==> config.mk <==
export PLATFORM = ihp-sg13g2
export DESIGN_NAME = relm_code_loader
export DESIGN_NICKNAME = d
export VERILOG_FILES = /design/src/rtl/relm_code_loader.sv
export SDC_FILE = /design/constraint.sdc
export NUM_CORES = 1
export LEC_CHECK = 0
export ABC_AREA = 1
export BUFFER_PORTS_ARGS = -buffer_cell sg13g2_buf_2
export CELL_PAD_IN_SITES_DETAIL_PLACEMENT = 1
export CELL_PAD_IN_SITES_GLOBAL_PLACEMENT = 2
export CORE_MARGIN = 25
export CORE_UTILIZATION = 38
export CTS_CLUSTER_SIZE = 4
export DETAILED_ROUTE_END_ITERATION = 7
export PLACE_DENSITY_LB_ADDON = 0.1
export SYNTH_ARGS = -nofsm -noshare
export SYNTH_HDL_FRONTEND = slang
export SYNTH_SLANG_ARGS = --single-unit
==> constraint.sdc <==
create_clock -name clk -period 1.5 [get_ports clk]
set_input_delay 0.45 -clock clk [delete_from_list [all_inputs] [get_ports clk]]
set_output_delay 0.45 -clock clk [all_outputs]
set_load 0.1 [all_outputs]
==> src/rtl/relm_code_loader.sv <==
// relm_code_loader: fills the ring's op memories from a push-style word stream.
// A load is a header (start address, op count) followed by packed data words.
// Each data word is unpacked LSB-first into WOP-bit opcodes, written one per
// cycle to an auto-incrementing op address.
//
// Ports:
//   clk         clock
//   reset_in    synchronous active-high reset
//   push_d      [WD] = strobe, [WD-1:0] = word
//   push_retry  combinational; high = presented word not accepted
//   op_we_out   op-memory write enable (registered)
//   op_wa_out   op address, low WID bits select the PE (registered)
//   op_d_out    opcode (registered)
//   busy_out    high while the loader is away from the address state (registered)
//   done_out    one-cycle pulse at load completion (registered)
module relm_code_loader #(
    parameter int unsigned WID = 2,
    parameter int unsigned WAD = 4,
    parameter int unsigned WD  = 32,
    parameter int unsigned WOP = 5
) (
    input  logic                 clk,
    input  logic                 reset_in,
    input  logic [WD:0]          push_d,
    output logic                 push_retry,
    output logic                 op_we_out,
    output logic [WAD+WID-1:0]   op_wa_out,
    output logic [WOP-1:0]       op_d_out,
    output logic                 busy_out,
    output logic                 done_out
);

    localparam int unsigned WA = WAD + WID;
    localparam int unsigned K  = WD / WOP;
    localparam int unsigned SW = $clog2(K + 1);

    localparam logic [1:0] S_ADDR   = 2'd0;
    localparam logic [1:0] S_COUNT  = 2'd1;
    localparam logic [1:0] S_DATA   = 2'd2;
    localparam logic [1:0] S_UNPACK = 2'd3;

    logic [1:0]     state_q, state_d;
    logic [WA-1:0]  addr_q, addr_d;
    logic [WD-1:0]  rem_q, rem_d;
    logic [WD-1:0]  shift_q, shift_d;
    logic [SW-1:0]  slot_q, slot_d;
    logic           op_we_q, op_we_d;
    logic [WA-1:0]  op_wa_q, op_wa_d;
    logic [WOP-1:0] op_d_q, op_d_d;
    logic           busy_q, busy_d;
    logic           done_q, done_d;

    logic           accept;
    logic [WD-1:0]  word;

    // Producer is stalled only while a data word is being unpacked.
    assign push_retry = (state_q == S_UNPACK);
    assign accept     = push_d[WD] && !push_retry;
    assign word       = push_d[WD-1:0];

    // State register and registered outputs.
    always_ff @(posedge clk) begin
        if (reset_in) begin
            state_q <= S_ADDR;
            addr_q  <= '0;
            rem_q   <= '0;
            shift_q <= '0;
            slot_q  <= '0;
            op_we_q <= 1'b0;
            op_wa_q <= '0;
            op_d_q  <= '0;
            busy_q  <= 1'b0;
            done_q  <= 1'b0;
        end else begin
            state_q <= state_d;
            addr_q  <= addr_d;
            rem_q   <= rem_d;
            shift_q <= shift_d;
            slot_q  <= slot_d;
            op_we_q <= op_we_d;
            op_wa_q <= op_wa_d;
            op_d_q  <= op_d_d;
            busy_q  <= busy_d;
            done_q  <= done_d;
        end
    end

    // Next-state and output logic.
    always_comb begin
        state_d = state_q;
        addr_d  = addr_q;
        rem_d   = rem_q;
        shift_d = shift_q;
        slot_d  = slot_q;
        op_we_d = 1'b0;
        op_wa_d = op_wa_q;
        op_d_d  = op_d_q;
        done_d  = 1'b0;
        // Busy reflects the state of the current cycle, so it drops one
        // cycle after the done pulse.
        busy_d  = (state_q != S_ADDR);

        case (state_q)
            S_ADDR: begin
                if (accept) begin
                    addr_d  = word[WA-1:0];
                    state_d = S_COUNT;
                end
            end
            S_COUNT: begin
                if (accept) begin
                    rem_d = word;
                    if (word == '0) begin
                        state_d = S_ADDR;
                        done_d  = 1'b1;
                    end else begin
                        state_d = S_DATA;
                    end
                end
            end
            S_DATA: begin
                if (accept) begin
                    shift_d = word;
                    slot_d  = '0;
                    state_d = S_UNPACK;
                end
            end
            S_UNPACK: begin
                op_we_d = 1'b1;
                op_wa_d = addr_q;
                op_d_d  = shift_q[WOP-1:0];
                shift_d = shift_q >> WOP;
                addr_d  = addr_q + WA'(1);
                rem_d   = rem_q - WD'(1);
                slot_d  = slot_q + SW'(1);
                // Unused slots of the final word are simply dropped.
                if (rem_q == WD'(1)) begin
                    state_d = S_ADDR;
                    done_d  = 1'b1;
                end else if (slot_q == SW'(K - 1)) begin
                    state_d = S_DATA;
                end
            end
            default: state_d = S_ADDR;
        endcase
    end

    assign op_we_out = op_we_q;
    assign op_wa_out = op_wa_q;
    assign op_d_out  = op_d_q;
    assign busy_out  = busy_q;
    assign done_out  = done_q;

endmodule

# Yosys cells after proc, flatten, opt, wreduce, memory -nomap -nowiden
# Cells that the tools add are included.
[word_totals]
output_inout_bits = 15
ff_bits = 89
inputBits = 35
[classes]
n_reduce_logical = 12
add_sub_neg = 3
muxes = 19
eq_ne = 9
[op_table]
columns = ["operator", "n"]
rows = [
  ["$pmux 32 s2", 2],
  ["$eq 32x1->1 const B", 1],
  ["$logic_not 32->1", 1],
  ["$mux 32", 1],
  ["$sub 32x1->32 const B", 1],
  ["$mux 2", 6],
  ["$pmux 6 s2", 1],
  ["$pmux 2 s4", 1],
  ["$reduce_bool 2->1", 4],
  ["$add 6x1->6 const B", 1],
  ["$mux 6", 1],
  ["$ne 2x2->1 const B", 3],
  ["$pmux 3 s2", 1],
  ["$reduce_and 2->1", 3],
  ["$eq 2x2->1 const B", 2],
  ["$mux 1", 4],
  ["$reduce_and 4->1", 1],
  ["$add 3x1->3 const B", 1],
  ["$eq 3x3->1 const B", 1],
  ["$mux 3", 1],
  ["$ne 3x1->1 const B", 1],
  ["$eq 2x1->1 const B", 1],
  ["$logic_not 2->1", 1],
  ["$pmux 1 s2", 1],
  ["2 further kinds", 2],
]

# Depth between registers and ports, before layout
# Gate-level depths: netlist of run 1.
[depth]
ltp_word = 5
depth_mapped = 12
mapped_depth_nobuf = 10

# Worst setup path before layout of run 1
# Ideal clock, no wire load.
[synth_path]
path_type = "register to output"
from = "register state_q[0]"
to = "output port push_retry"
slack_ps = -7
arrival_ps = 1057
path_buffers = 3
required_ps = 1050
stages_incl_launch_ff = 6
path_cell_list = "dfrbpq_1 -> buf_1 -> nand2_1 -> inv_1 -> buf_1 -> buf_1"
[synth_via]
elab_chain_len = 1
[synth_rtl]
columns = ["item", "line", "text"]
rows = [
  ["start: declaration", "42", "logic [1:0] state_q, state_d;"],
  ["start signal: assignment", "75", "state_q <= state_d;"],
  ["$eq 2x2->1", "57", "assign push_retry = (state_q == S_UNPACK);"],
  ["end: declaration", "25", "output logic push_retry,"],
]
# Every way passes these cells.

# Worst setup path after layout of run 1
[layout_path]
from = "register rem_q[3]"
to = "register rem_q[29]"
[layout_via]
elab_chain_len = 2
[layout_rtl]
columns = ["item", "line", "text"]
rows = [
  ["start: declaration", "44", "logic [WD-1:0] rem_q, rem_d;"],
  ["start signal: assignment", "77", "rem_q <= rem_d;"],
  ["$sub 32x1->32", "134", "rem_d = rem_q - WD'(1);"],
  ["$pmux 32 s2", "103", "case (state_q)"],
]
# Every way passes these cells.
# A chain may end at the register's enable or synchronous reset.

==> results of run 1 <==
[sequential cells by signal, indices dropped and copies added, names as in the netlist]
signal / cells
op_we_out: 1
state_q: 2
op_wa_out: 6
rem_q: 32
addr_q: 6
slot_q: 3
op_d_out: 5
done_out: 1
busy_out: 1
shift_q: 32
[metal layers]
metal   wire length [um]  up-vias  track usage
Metal1                 -     2455            -
Metal3             10500       76        0.126
Metal2             12000     2191        0.191
Metal5                 0        -            0
Metal4               369        0            0
[layout make-up]
cell class | instances | area, um2 | share of cell area
clock buffers | 17 | 749 | 0.0670
clock inverters | 7 | 38.1 | 0.00341
inverters | 66 | 363 | 0.0324
multi-input cells | 404 | 3720 | 0.333
flip-flops and latches | 89 | 4360 | 0.390
tie cells | 89 | 646 | 0.0577
repair buffers | 139 | 1300 | 0.117
[final timing paths]
kind,from,to,cells past startpoint
setup / recovery,rem_q[3]$_SDFFE_PP0P_,rem_q[29]$_SDFFE_PP0P_,11
hold / removal,op_d_out[1]$_SDFFE_PP0P_,op_d_out[1]$_SDFFE_PP0P_,2
setup reg to reg,rem_q[3]$_SDFFE_PP0P_,rem_q[29]$_SDFFE_PP0P_,11
hold reg to reg,op_d_out[1]$_SDFFE_PP0P_,op_d_out[1]$_SDFFE_PP0P_,2
[worst max-delay path, cell delays in order, from the launching register on]
cell and delay, ns:
dfrbpq_2 0.19, nor2_2 0.07, nand3_1 0.17, nor3_2 0.14, buf_2 0.12, nand3_1 0.11, nor3_2 0.18, nand3_1 0.16
nand2_1 0.06, nand2_1 0.05, nand2_1 0.04, a21oi_1 0.06
[kinds of logic (layout without fill, tap and decap cells)]
group	Yosys count	after routing	share of synthesized area
other	1	89	0.000833
buffers and inverters	102	229	0.0760
AND/OR/NAND/NOR	213	213	0.204
flip-flops	89	89	0.500
XOR/XNOR	8	8	0.0133
AO/OA/AOI/OAI	183	183	0.205
[cells in the final DEF, fill, tap and decap left out]
cell and instances:
nand4_1 6, and2_1 4, and3_1 1, nor2_1 49
nor4_1 11, buf_4 2, nor2_2 3, buf_8 9
dfrbpq_1 88, o21ai_1 61, inv_1 71, a21o_1 5
a221oi_1 2, nand2b_2 2, tiehi 89, a22oi_1 56
nor4_2 1, nand3_1 28, xnor2_1 8, nor3_1 4
buf_16 17, nand2b_1 8, nor2b_1 9, dfrbpq_2 1
nand2_2 8, nor3_2 4, inv_2 2, buf_1 66
buf_2 62, a21oi_1 59, nand2_1 74, or2_1 1
[per-stage QoR]
step                      area, um2  cells  hold WS, ns
after floorplan                9360    684        0.260
after global placement        10300    774        0.274
after detailed placement      10300    774        0.283
after CTS                     11000    798        0.292
after global routing          11200    811        0.304
final                         11200    811        0.288
[power by group]
| group | internal, mW | switching (mW) |
|---|---|---|
| Combinational | 0.327 | 0.565 |
| Clock | 1.61 | 0.772 |
| Sequential | 3.36 | 0.0576 |
[repair_timing]
action                     4_1_cts  5_1_grt
gates resized for setup          0       12
setup endpoints to repair        0       17
setup buffers                    0       13
==> reports/results.tsv, run 1 <==
metric	value	unit
failing checks	max-fanout violations	
clock latency on the worst-skew pair	0.30	ns
Critical Path RT	1.68	ns
Synth Flop Type	dfrbpq_1	
initial core utilization	0.392	
leak pwr	666	nW
CP Launch Type	flop	
CP Class	reg2reg	
Final HPWL DP	18100	um
Cell Area, Synth	0.00872	mm2
CTS root buffer	buf_8	
Final Max Tran Viols	0	
Die Y-Extent	201	um
Yosys reg bits	89	
CTS Hold Buffers Added	0	
final hold vios	0	
CTS Buf Count	17	
peak supply drop	11400	uV
total congestion overflow	0	
slew margin rel.	0.894	
CTS tree	built	
vias in the first global route	4990	
post-synth top area cell	dfrbpq_1	
die area	0.0406	mm2
tap cells	0	
initial antenna violation count	0	
Antenna Nets Post-Route	0	
Final Routed Wirelength	22900	um
Setup TNS	0	ns
Arr. time, crit path	1.66	ns
Mapped Cells	596	
most frequent cell after synthesis	dfrbpq_1	
top cells by count, synth	89 x dfrbpq_1, 80 x nand2_1, 66 x inv_1	
clock skew	0.00358	ns
r2r setup slk	0.02	ns
status	finished with violations	
I/O pin count	50	
Clock Pin Slew Worst Setup and Hold Paths	0.03	ns
Hold Path Class	reg2reg	
Final period util	0.987	
Layout Utilization	0.503	
filler instances	1592	
fmax	0.675	GHz
routed len/inst	28.2	um
share of cells above drive strength 1	0.137	
unique cell type count in the Yosys netlist	28	
ANT cells	0	
RSZ-0062 raised after global routing	true	
post-synthesis sequential area ratio	0.500	
share of Yosys cell area claimed by the top area cell type	0.500	
first-pass GRT wire length	34800	um
Max Cap Violations	0	
total track usage	0.0774	
H-tree Lvls	4	
routed vias/inst	5.82	
clk sink count	89	
crit end category	flop	
Area contributors post-synth	dfrbpq_1 50%, a22oi_1 7.0%, nand2_1 6.7%	
Core Rows	39	
pre-CTS setup slack	-0.0582	ns
nets	841	
core area	0.0222	mm2
Final Setup Violations	0	
First-pass DRT Iterations	4	
gpl congestion	0.500	
Die W	201	um
power per cell area	598	mW/mm2
drt drc	0	
largest net degree at the start of global routing	17	
crit path max fanout	3	
minimum clock period	1.48	ns
Synth warnings	1	
Mean Syn Cell Area	14.6	um2
Area Overhead vs Synth	28.3	%
Worst Tran Pin Value	0.265	ns
Clock Tree Buf Depth	2	
DR iter-0 viols	259	
Tot Pwr	6.69	mW
# port buffers	49	
max-fanout violation count	1	
vias	4722	
setup ws final	0.0190	ns
Power figures use the tool's default switching activity.
==> run 2: changes to the inputs <==
Settings changed: ABC_AREA 1 to not set, CORE_UTILIZATION 38 to 40.
==> run 2 against run 1 <==
Compared with the run above:
- the run still ends with max-fanout violations unresolved
- highest routed layer is now Metal5
- final cell count is 2.2% higher
- flip-flop and latch count did not move
- sequential power hardly changed
==> reports/results.tsv, run 2 <==
metric	value	unit
Hold Path Class	reg2reg	
vias in the first global route	5581	
max-fanout violation count	1	
share of Yosys cell area claimed by the top area cell type	0.462	
Synth Flop Type	dfrbpq_1	
Area contributors post-synth	dfrbpq_1 46%, o21ai_1 9.3%, a221oi_1 6.9%	
Antenna Nets Post-Route	0	
CTS root buffer	buf_8	
hold endpoint	op_d_out[3]$_SDFFE_PP0P_	
Die W	204	um
Arr. time, crit path	1.60	ns
Clock Tree Buf Depth	2	
crit path max fanout	5	
Mapped Cells	617	
die area	0.0415	mm2
Final Routed Wirelength	24900	um
most frequent cells in the layout	97 x o21ai_1, 94 x buf_1, 89 x dfrbpq_1, 89 x tiehi, 59 x buf_2	
Worst Tran Pin Value	0.311	ns
drt drc	0	
Final Max Tran Viols	0	
Core Rows	40	
multiplexer area fraction after synthesis	0.00576	
fmax	0.703	GHz
clk sink count	89	
clock latency on the worst-skew pair	0.30	ns
most frequent cell after synthesis	o21ai_1	
routed vias/inst	6.30	
Max Cap Violations	0	
hold path start	op_d_out[3]$_SDFFE_PP0P_	
tap cells	0	
DR WL Metal3	11000	um
status	finished with violations	
DR WL Metal4	606	um
unique cell type count in the Yosys netlist	34	
I/O pin count	50	
clock skew	0.00598	ns
post-synthesis sequential area ratio	0.462	
CP Class	reg2reg	
XOR/XNOR Fraction of Synth Area	0.00154	
nets	859	
Mean Syn Cell Area	15.3	um2
failing checks	max-fanout violations	
Critical Path RT	1.68	ns
Cell Area, Synth	0.00945	mm2
Die Y-Extent	204	um
reg2reg end	rem_q[31]$_SDFFE_PP0P_	
Layout Utilization	0.506	
reg2reg start	rem_q[3]$_SDFFE_PP0P_	
largest family of logic cells by synthesized area	compound AO/OA/AOI/OAI gates	
CTS Hold Buffers Added	0	
ANT cells	0	
total track usage	0.0813	
DR iter-0 viols	325	
Clock Pin Slew Worst Setup and Hold Paths	0.03	ns
total congestion overflow	0	
final hold vios	0	
Final HPWL DP	19800	um
CTS tree	built	
First-pass DRT Iterations	4	
CTS Buf Count	17	
vias	5219	
worst hold path depth	2	
gpl congestion	0.493	
Final period util	0.948	
Inst Count DP	804	
core area	0.0232	mm2
Yosys reg bits	89	
power per cell area	564	mW/mm2
post-synthesis compound-gate area fraction	0.235	
share of cells above drive strength 1	0.111	
slew margin rel.	0.876	
biggest regs	rem_q x32, shift_q x32	
# port buffers	49	
peak supply drop	18000	uV
crit end category	flop	
r2r setup slk	0.08	ns
largest net degree at the start of global routing	17	
minimum clock period	1.42	ns
leak pwr	690	nW
reg2reg path depth	6	
Final Setup Violations	0	
post-synth top area cell	dfrbpq_1	
Cell Count, Final, Fillers Out	829	
Area Overhead vs Synth	24.1	%
H-tree Lvls	4	
initial antenna violation count	0	
wire length on Metal2	13200	um
simple-gate area share of the yosys netlist	0.218	
leading cell type in the layout, fill and taps excluded	o21ai_1	
top cells by count, synth	97 x o21ai_1, 89 x dfrbpq_1, 45 x a221oi_1	
first-pass GRT wire length	38700	um
CP Launch Type	flop	
routed len/inst	30.0	um
initial core utilization	0.408	
Synth warnings	1	
## run 2: worst max-delay path by stage
stage | from | to | slack, ns
finish | rem_q[3]$_SDFFE_PP0P_ | rem_q[31]$_SDFFE_PP0P_ | 0.08
CTS | state_q[1]$_SDFFE_PP0P_ | push_retry | 0.04
global placement | push_d[4] | done_out$_SDFF_PP0_ | -0.01
detailed placement | push_d[4] | done_out$_SDFF_PP0_ | 0.007
floorplan | state_q[1]$_SDFFE_PP0P_ | push_retry | 0.03
global route | rem_q[3]$_SDFFE_PP0P_ | rem_q[31]$_SDFFE_PP0P_ | -0.0005
## run 2: cell families after synthesis
kind of cell	after synthesis
AOI/OAI and AO/OA	212
xor gates and xnor gates	1
buffers and inverters	99
DFF	89
muxes	3
other	1
and+or+nand+nor	212
## run 2: layout make-up
| cell class | count | area [um2] |
|---|---|---|
| tie cells | 89 | 646 |
| multi-input cells | 428 | 4370 |
| flip-flops and latches | 89 | 4360 |
| clock buffers | 17 | 749 |
| inverters | 42 | 234 |
| clock inverters | 7 | 38.1 |
| repair buffers | 157 | 1320 |
| fillers | 1631 | 11400 |
## run 2: repair_timing
item / 4_1_cts / 5_1_grt
setup buffers: 0 / 1
setup endpoints to repair: 0 / 6
gates resized for setup: 0 / 5
## run 2: metrics by stage
| step | setup WS, ns | TNS [ns] | cell area, um2 | power [mW] | hold slack, ns |
|---|---|---|---|---|---|
| 2_1_floorplan | 0.0321 | 0 | 10100 | 3.98 | 0.284 |
| 3_3_place_gp | -0.0124 | -0.0124 | 10900 | 4.21 | 0.287 |
| 3_5_place_dp | 0.00660 | 0 | 10900 | 4.23 | 0.293 |
| 4_1_cts | 0.0379 | 0 | 11700 | 6.64 | 0.300 |
| 5_1_grt | -0.000519 | -0.000519 | 11700 | 6.85 | 0.316 |
| 6_report | 0.0781 | 0 | 11700 | 6.61 | 0.294 |
## run 2: where the power goes
part / internal, mW / total, mW / switching, mW
sequential: 3.37 / 3.44 / 0.0715
clock: 1.61 / 2.39 / 0.774
combinational: 0.277 / 0.784 / 0.507
total: 5.26 / 6.61 / 1.35
## run 2: worst max-delay path, stage by stage (launching register included)
cell and delay [ns]:
dfrbpq_1 0.21, nor4_2 0.27, buf_1 0.17, and2_1 0.19, nand4_1 0.17, a221oi_1 0.19, a21oi_1 0.09
## run 2: routing by layer
| layer | vias up | global-route usage | part of all wire |
|---|---|---|---|
| Metal1 | 2661 | - | - |
| Metal3 | 127 | 0.129 | 0.44 |
| Metal4 | 6 | 0.000211 | 0.024 |
| Metal2 | 2425 | 0.203 | 0.53 |
| Metal5 | - | 0 | 0.0014 |
==> run 3: changes to the inputs <==
Settings changed: ABC_AREA set to 1, BUFFER_PORTS_ARGS -buffer_cell sg13g2_buf_2 to not set, CORE_UTILIZATION 40 to 41, DONT_BUFFER_PORTS set to 1.
==> run 3 against run 2 <==
Compared with the run above:
- the run still ends with max-fanout violations unresolved
- power is 1.1% lower
- final cell count is 10% lower
- utilization is 0.47 points lower
- clock-buffer cell count stayed put
- first-iteration DRC count is 13% lower
==> reports/results.tsv, run 3 (same netlist as run 1, synthesis figures left out) <==
metric	value	unit
status	finished with violations	
failing checks	max-fanout violations	
routed vias/inst	5.93	
Clock Pin Slew Worst Setup and Hold Paths	0.03	ns
crit end category	flop	
crit path max fanout	5	
Antenna Nets Post-Route	0	
max-fanout violation count	1	
first-pass GRT wire length	33200	um
leading cell type in the layout, fill and taps excluded	tiehi	
Die W	196	um
Critical Path RT	1.68	ns
peak supply drop	9070	uV
Hold Path Class	in2reg	
Worst Tran Pin Value	0.448	ns
DR WL Metal4	407	um
ANT cells	0	
tap cells	0	
routed len/inst	29.3	um
clk sink count	89	
Arr. time, crit path	1.62	ns
CTS root buffer	buf_8	
Setup TNS	0	ns
Final Max Tran Viols	0	
initial core utilization	0.419	
Area Overhead vs Synth	19.9	%
clock latency on the worst-skew pair	0.30	ns
CP Launch Type	flop	
First-pass DRT Iterations	4	
vias	4405	
biggest regs	rem_q x32, shift_q x32	
gpl congestion	0.537	
Clock Tree Buf Depth	2	
nets	773	
most frequent cells in the layout	89 x tiehi, 87 x dfrbpq_1, 78 x nand2_1, 73 x inv_1, 61 x o21ai_1	
initial antenna violation count	0	
CTS tree	built	
DR iter-0 viols	283	
total track usage	0.0764	
H-tree Lvls	4	
minimum clock period	1.44	ns
CTS Buf Count	17	
RSZ-0062 raised after global routing	true	
core area	0.0208	mm2
final hold vios	0	
CP Class	reg2reg	
Layout Utilization	0.502	
Final Setup Violations	0	
die area	0.0383	mm2
wire length on Metal2	11500	um
clock skew	0.00922	ns
# port buffers	0	
total congestion overflow	0	
drt drc	0	
largest net degree at the start of global routing	67	
Die Y-Extent	196	um
vias in the first global route	4658	
leak pwr	622	nW
Final Routed Wirelength	21700	um
Final period util	0.958	
Core Rows	38	
DR WL Metal3	9820	um
Final HPWL DP	16900	um
power per cell area	626	mW/mm2
I/O pin count	50	
fmax	0.696	GHz
share of cells above drive strength 1	0.0659	
Max Cap Violations	0	
slew margin rel.	0.821	
==> run 3: changes by cell type in the layout (fill, tap and decap cells not counted), moves of 31 or more <==
cell,previous run,this run
a221oi_1,45,2
a22oi_1,22,56
buf_1,94,54
buf_2,59,13
nand2_1,39,78
nand3b_1,31,0
o21ai_1,97,61
==> run 3: timing repair <==
| item | in CTS | in global routing |
|---|---|---|
| gates resized for setup | 0 | 6 |
| setup buffers | 0 | 12 |
| hold buffers | 0 | 0 |
| endpoints found under the setup margin | 0 | 13 |
==> run 3: power breakdown <==
| part | switching [mW] | internal [mW] |
|---|---|---|
| Combinational | 0.433 | 0.256 |
| Clock | 0.772 | 1.61 |
| Sequential | 0.107 | 3.36 |
==> run 3: final cells by class <==
| type | count | area (um2) |
|---|---|---|
| sequential | 89 | 4360 |
| multi-input combinational | 404 | 3710 |
| inverter | 66 | 359 |
| tie | 89 | 646 |
| timing repair buffer | 71 | 586 |
| clock buffer | 17 | 749 |
| fill | 1480 | 10400 |
| clock inverter | 7 | 38.1 |
==> run 3: final timing paths <==
check                                end  slack, ns  depth (start not counted)                   start
setup / recovery  rem_q[23]$_SDFFE_PP0P_       0.06                         11   rem_q[3]$_SDFFE_PP0P_
hold / removal    addr_q[0]$_SDFFE_PP0P_       0.21                          1                reset_in
setup reg to reg  rem_q[23]$_SDFFE_PP0P_       0.06                         11   rem_q[3]$_SDFFE_PP0P_
hold reg to reg   slot_q[2]$_SDFFE_PP0P_       0.29                          1  slot_q[2]$_SDFFE_PP0P_
==> run 3: layer usage <==
metal | part of all wire | track usage
Metal3 | 0.45 | 0.123
Metal2 | 0.53 | 0.189
Metal5 | 0 | 0
Metal4 | 0.019 | 0.000684
==> run 3: through the flow <==
stage / power [mW] / worst slack, ns / cell area [um2] / hold WS (ns) / cells
6_report: 6.54 / 0.0623 / 10400 / 0.207 / 743
5_1_grt: 6.77 / -0.0446 / 10400 / 0.230 / 743
4_1_cts: 6.53 / 0.0509 / 10300 / 0.222 / 731
3_5_place_dp: 4.14 / 0.0659 / 9550 / 0.287 / 707
3_3_place_gp: 4.12 / 0.0554 / 9550 / 0.277 / 707
2_1_floorplan: 3.96 / 0.108 / 9360 / 0.260 / 684
==> run 3: critical path: stages, from the launching register on <==
cell      delay, ns
dfrbpq_2       0.20
nor2_2         0.07
nand3_1        0.14
nor3_2         0.13
nand4_1        0.10
buf_2          0.12
nor3_2         0.19
nand3_1        0.16
nand2_1        0.07
nand2_2        0.05
nand2_2        0.04
nand2b_2       0.04
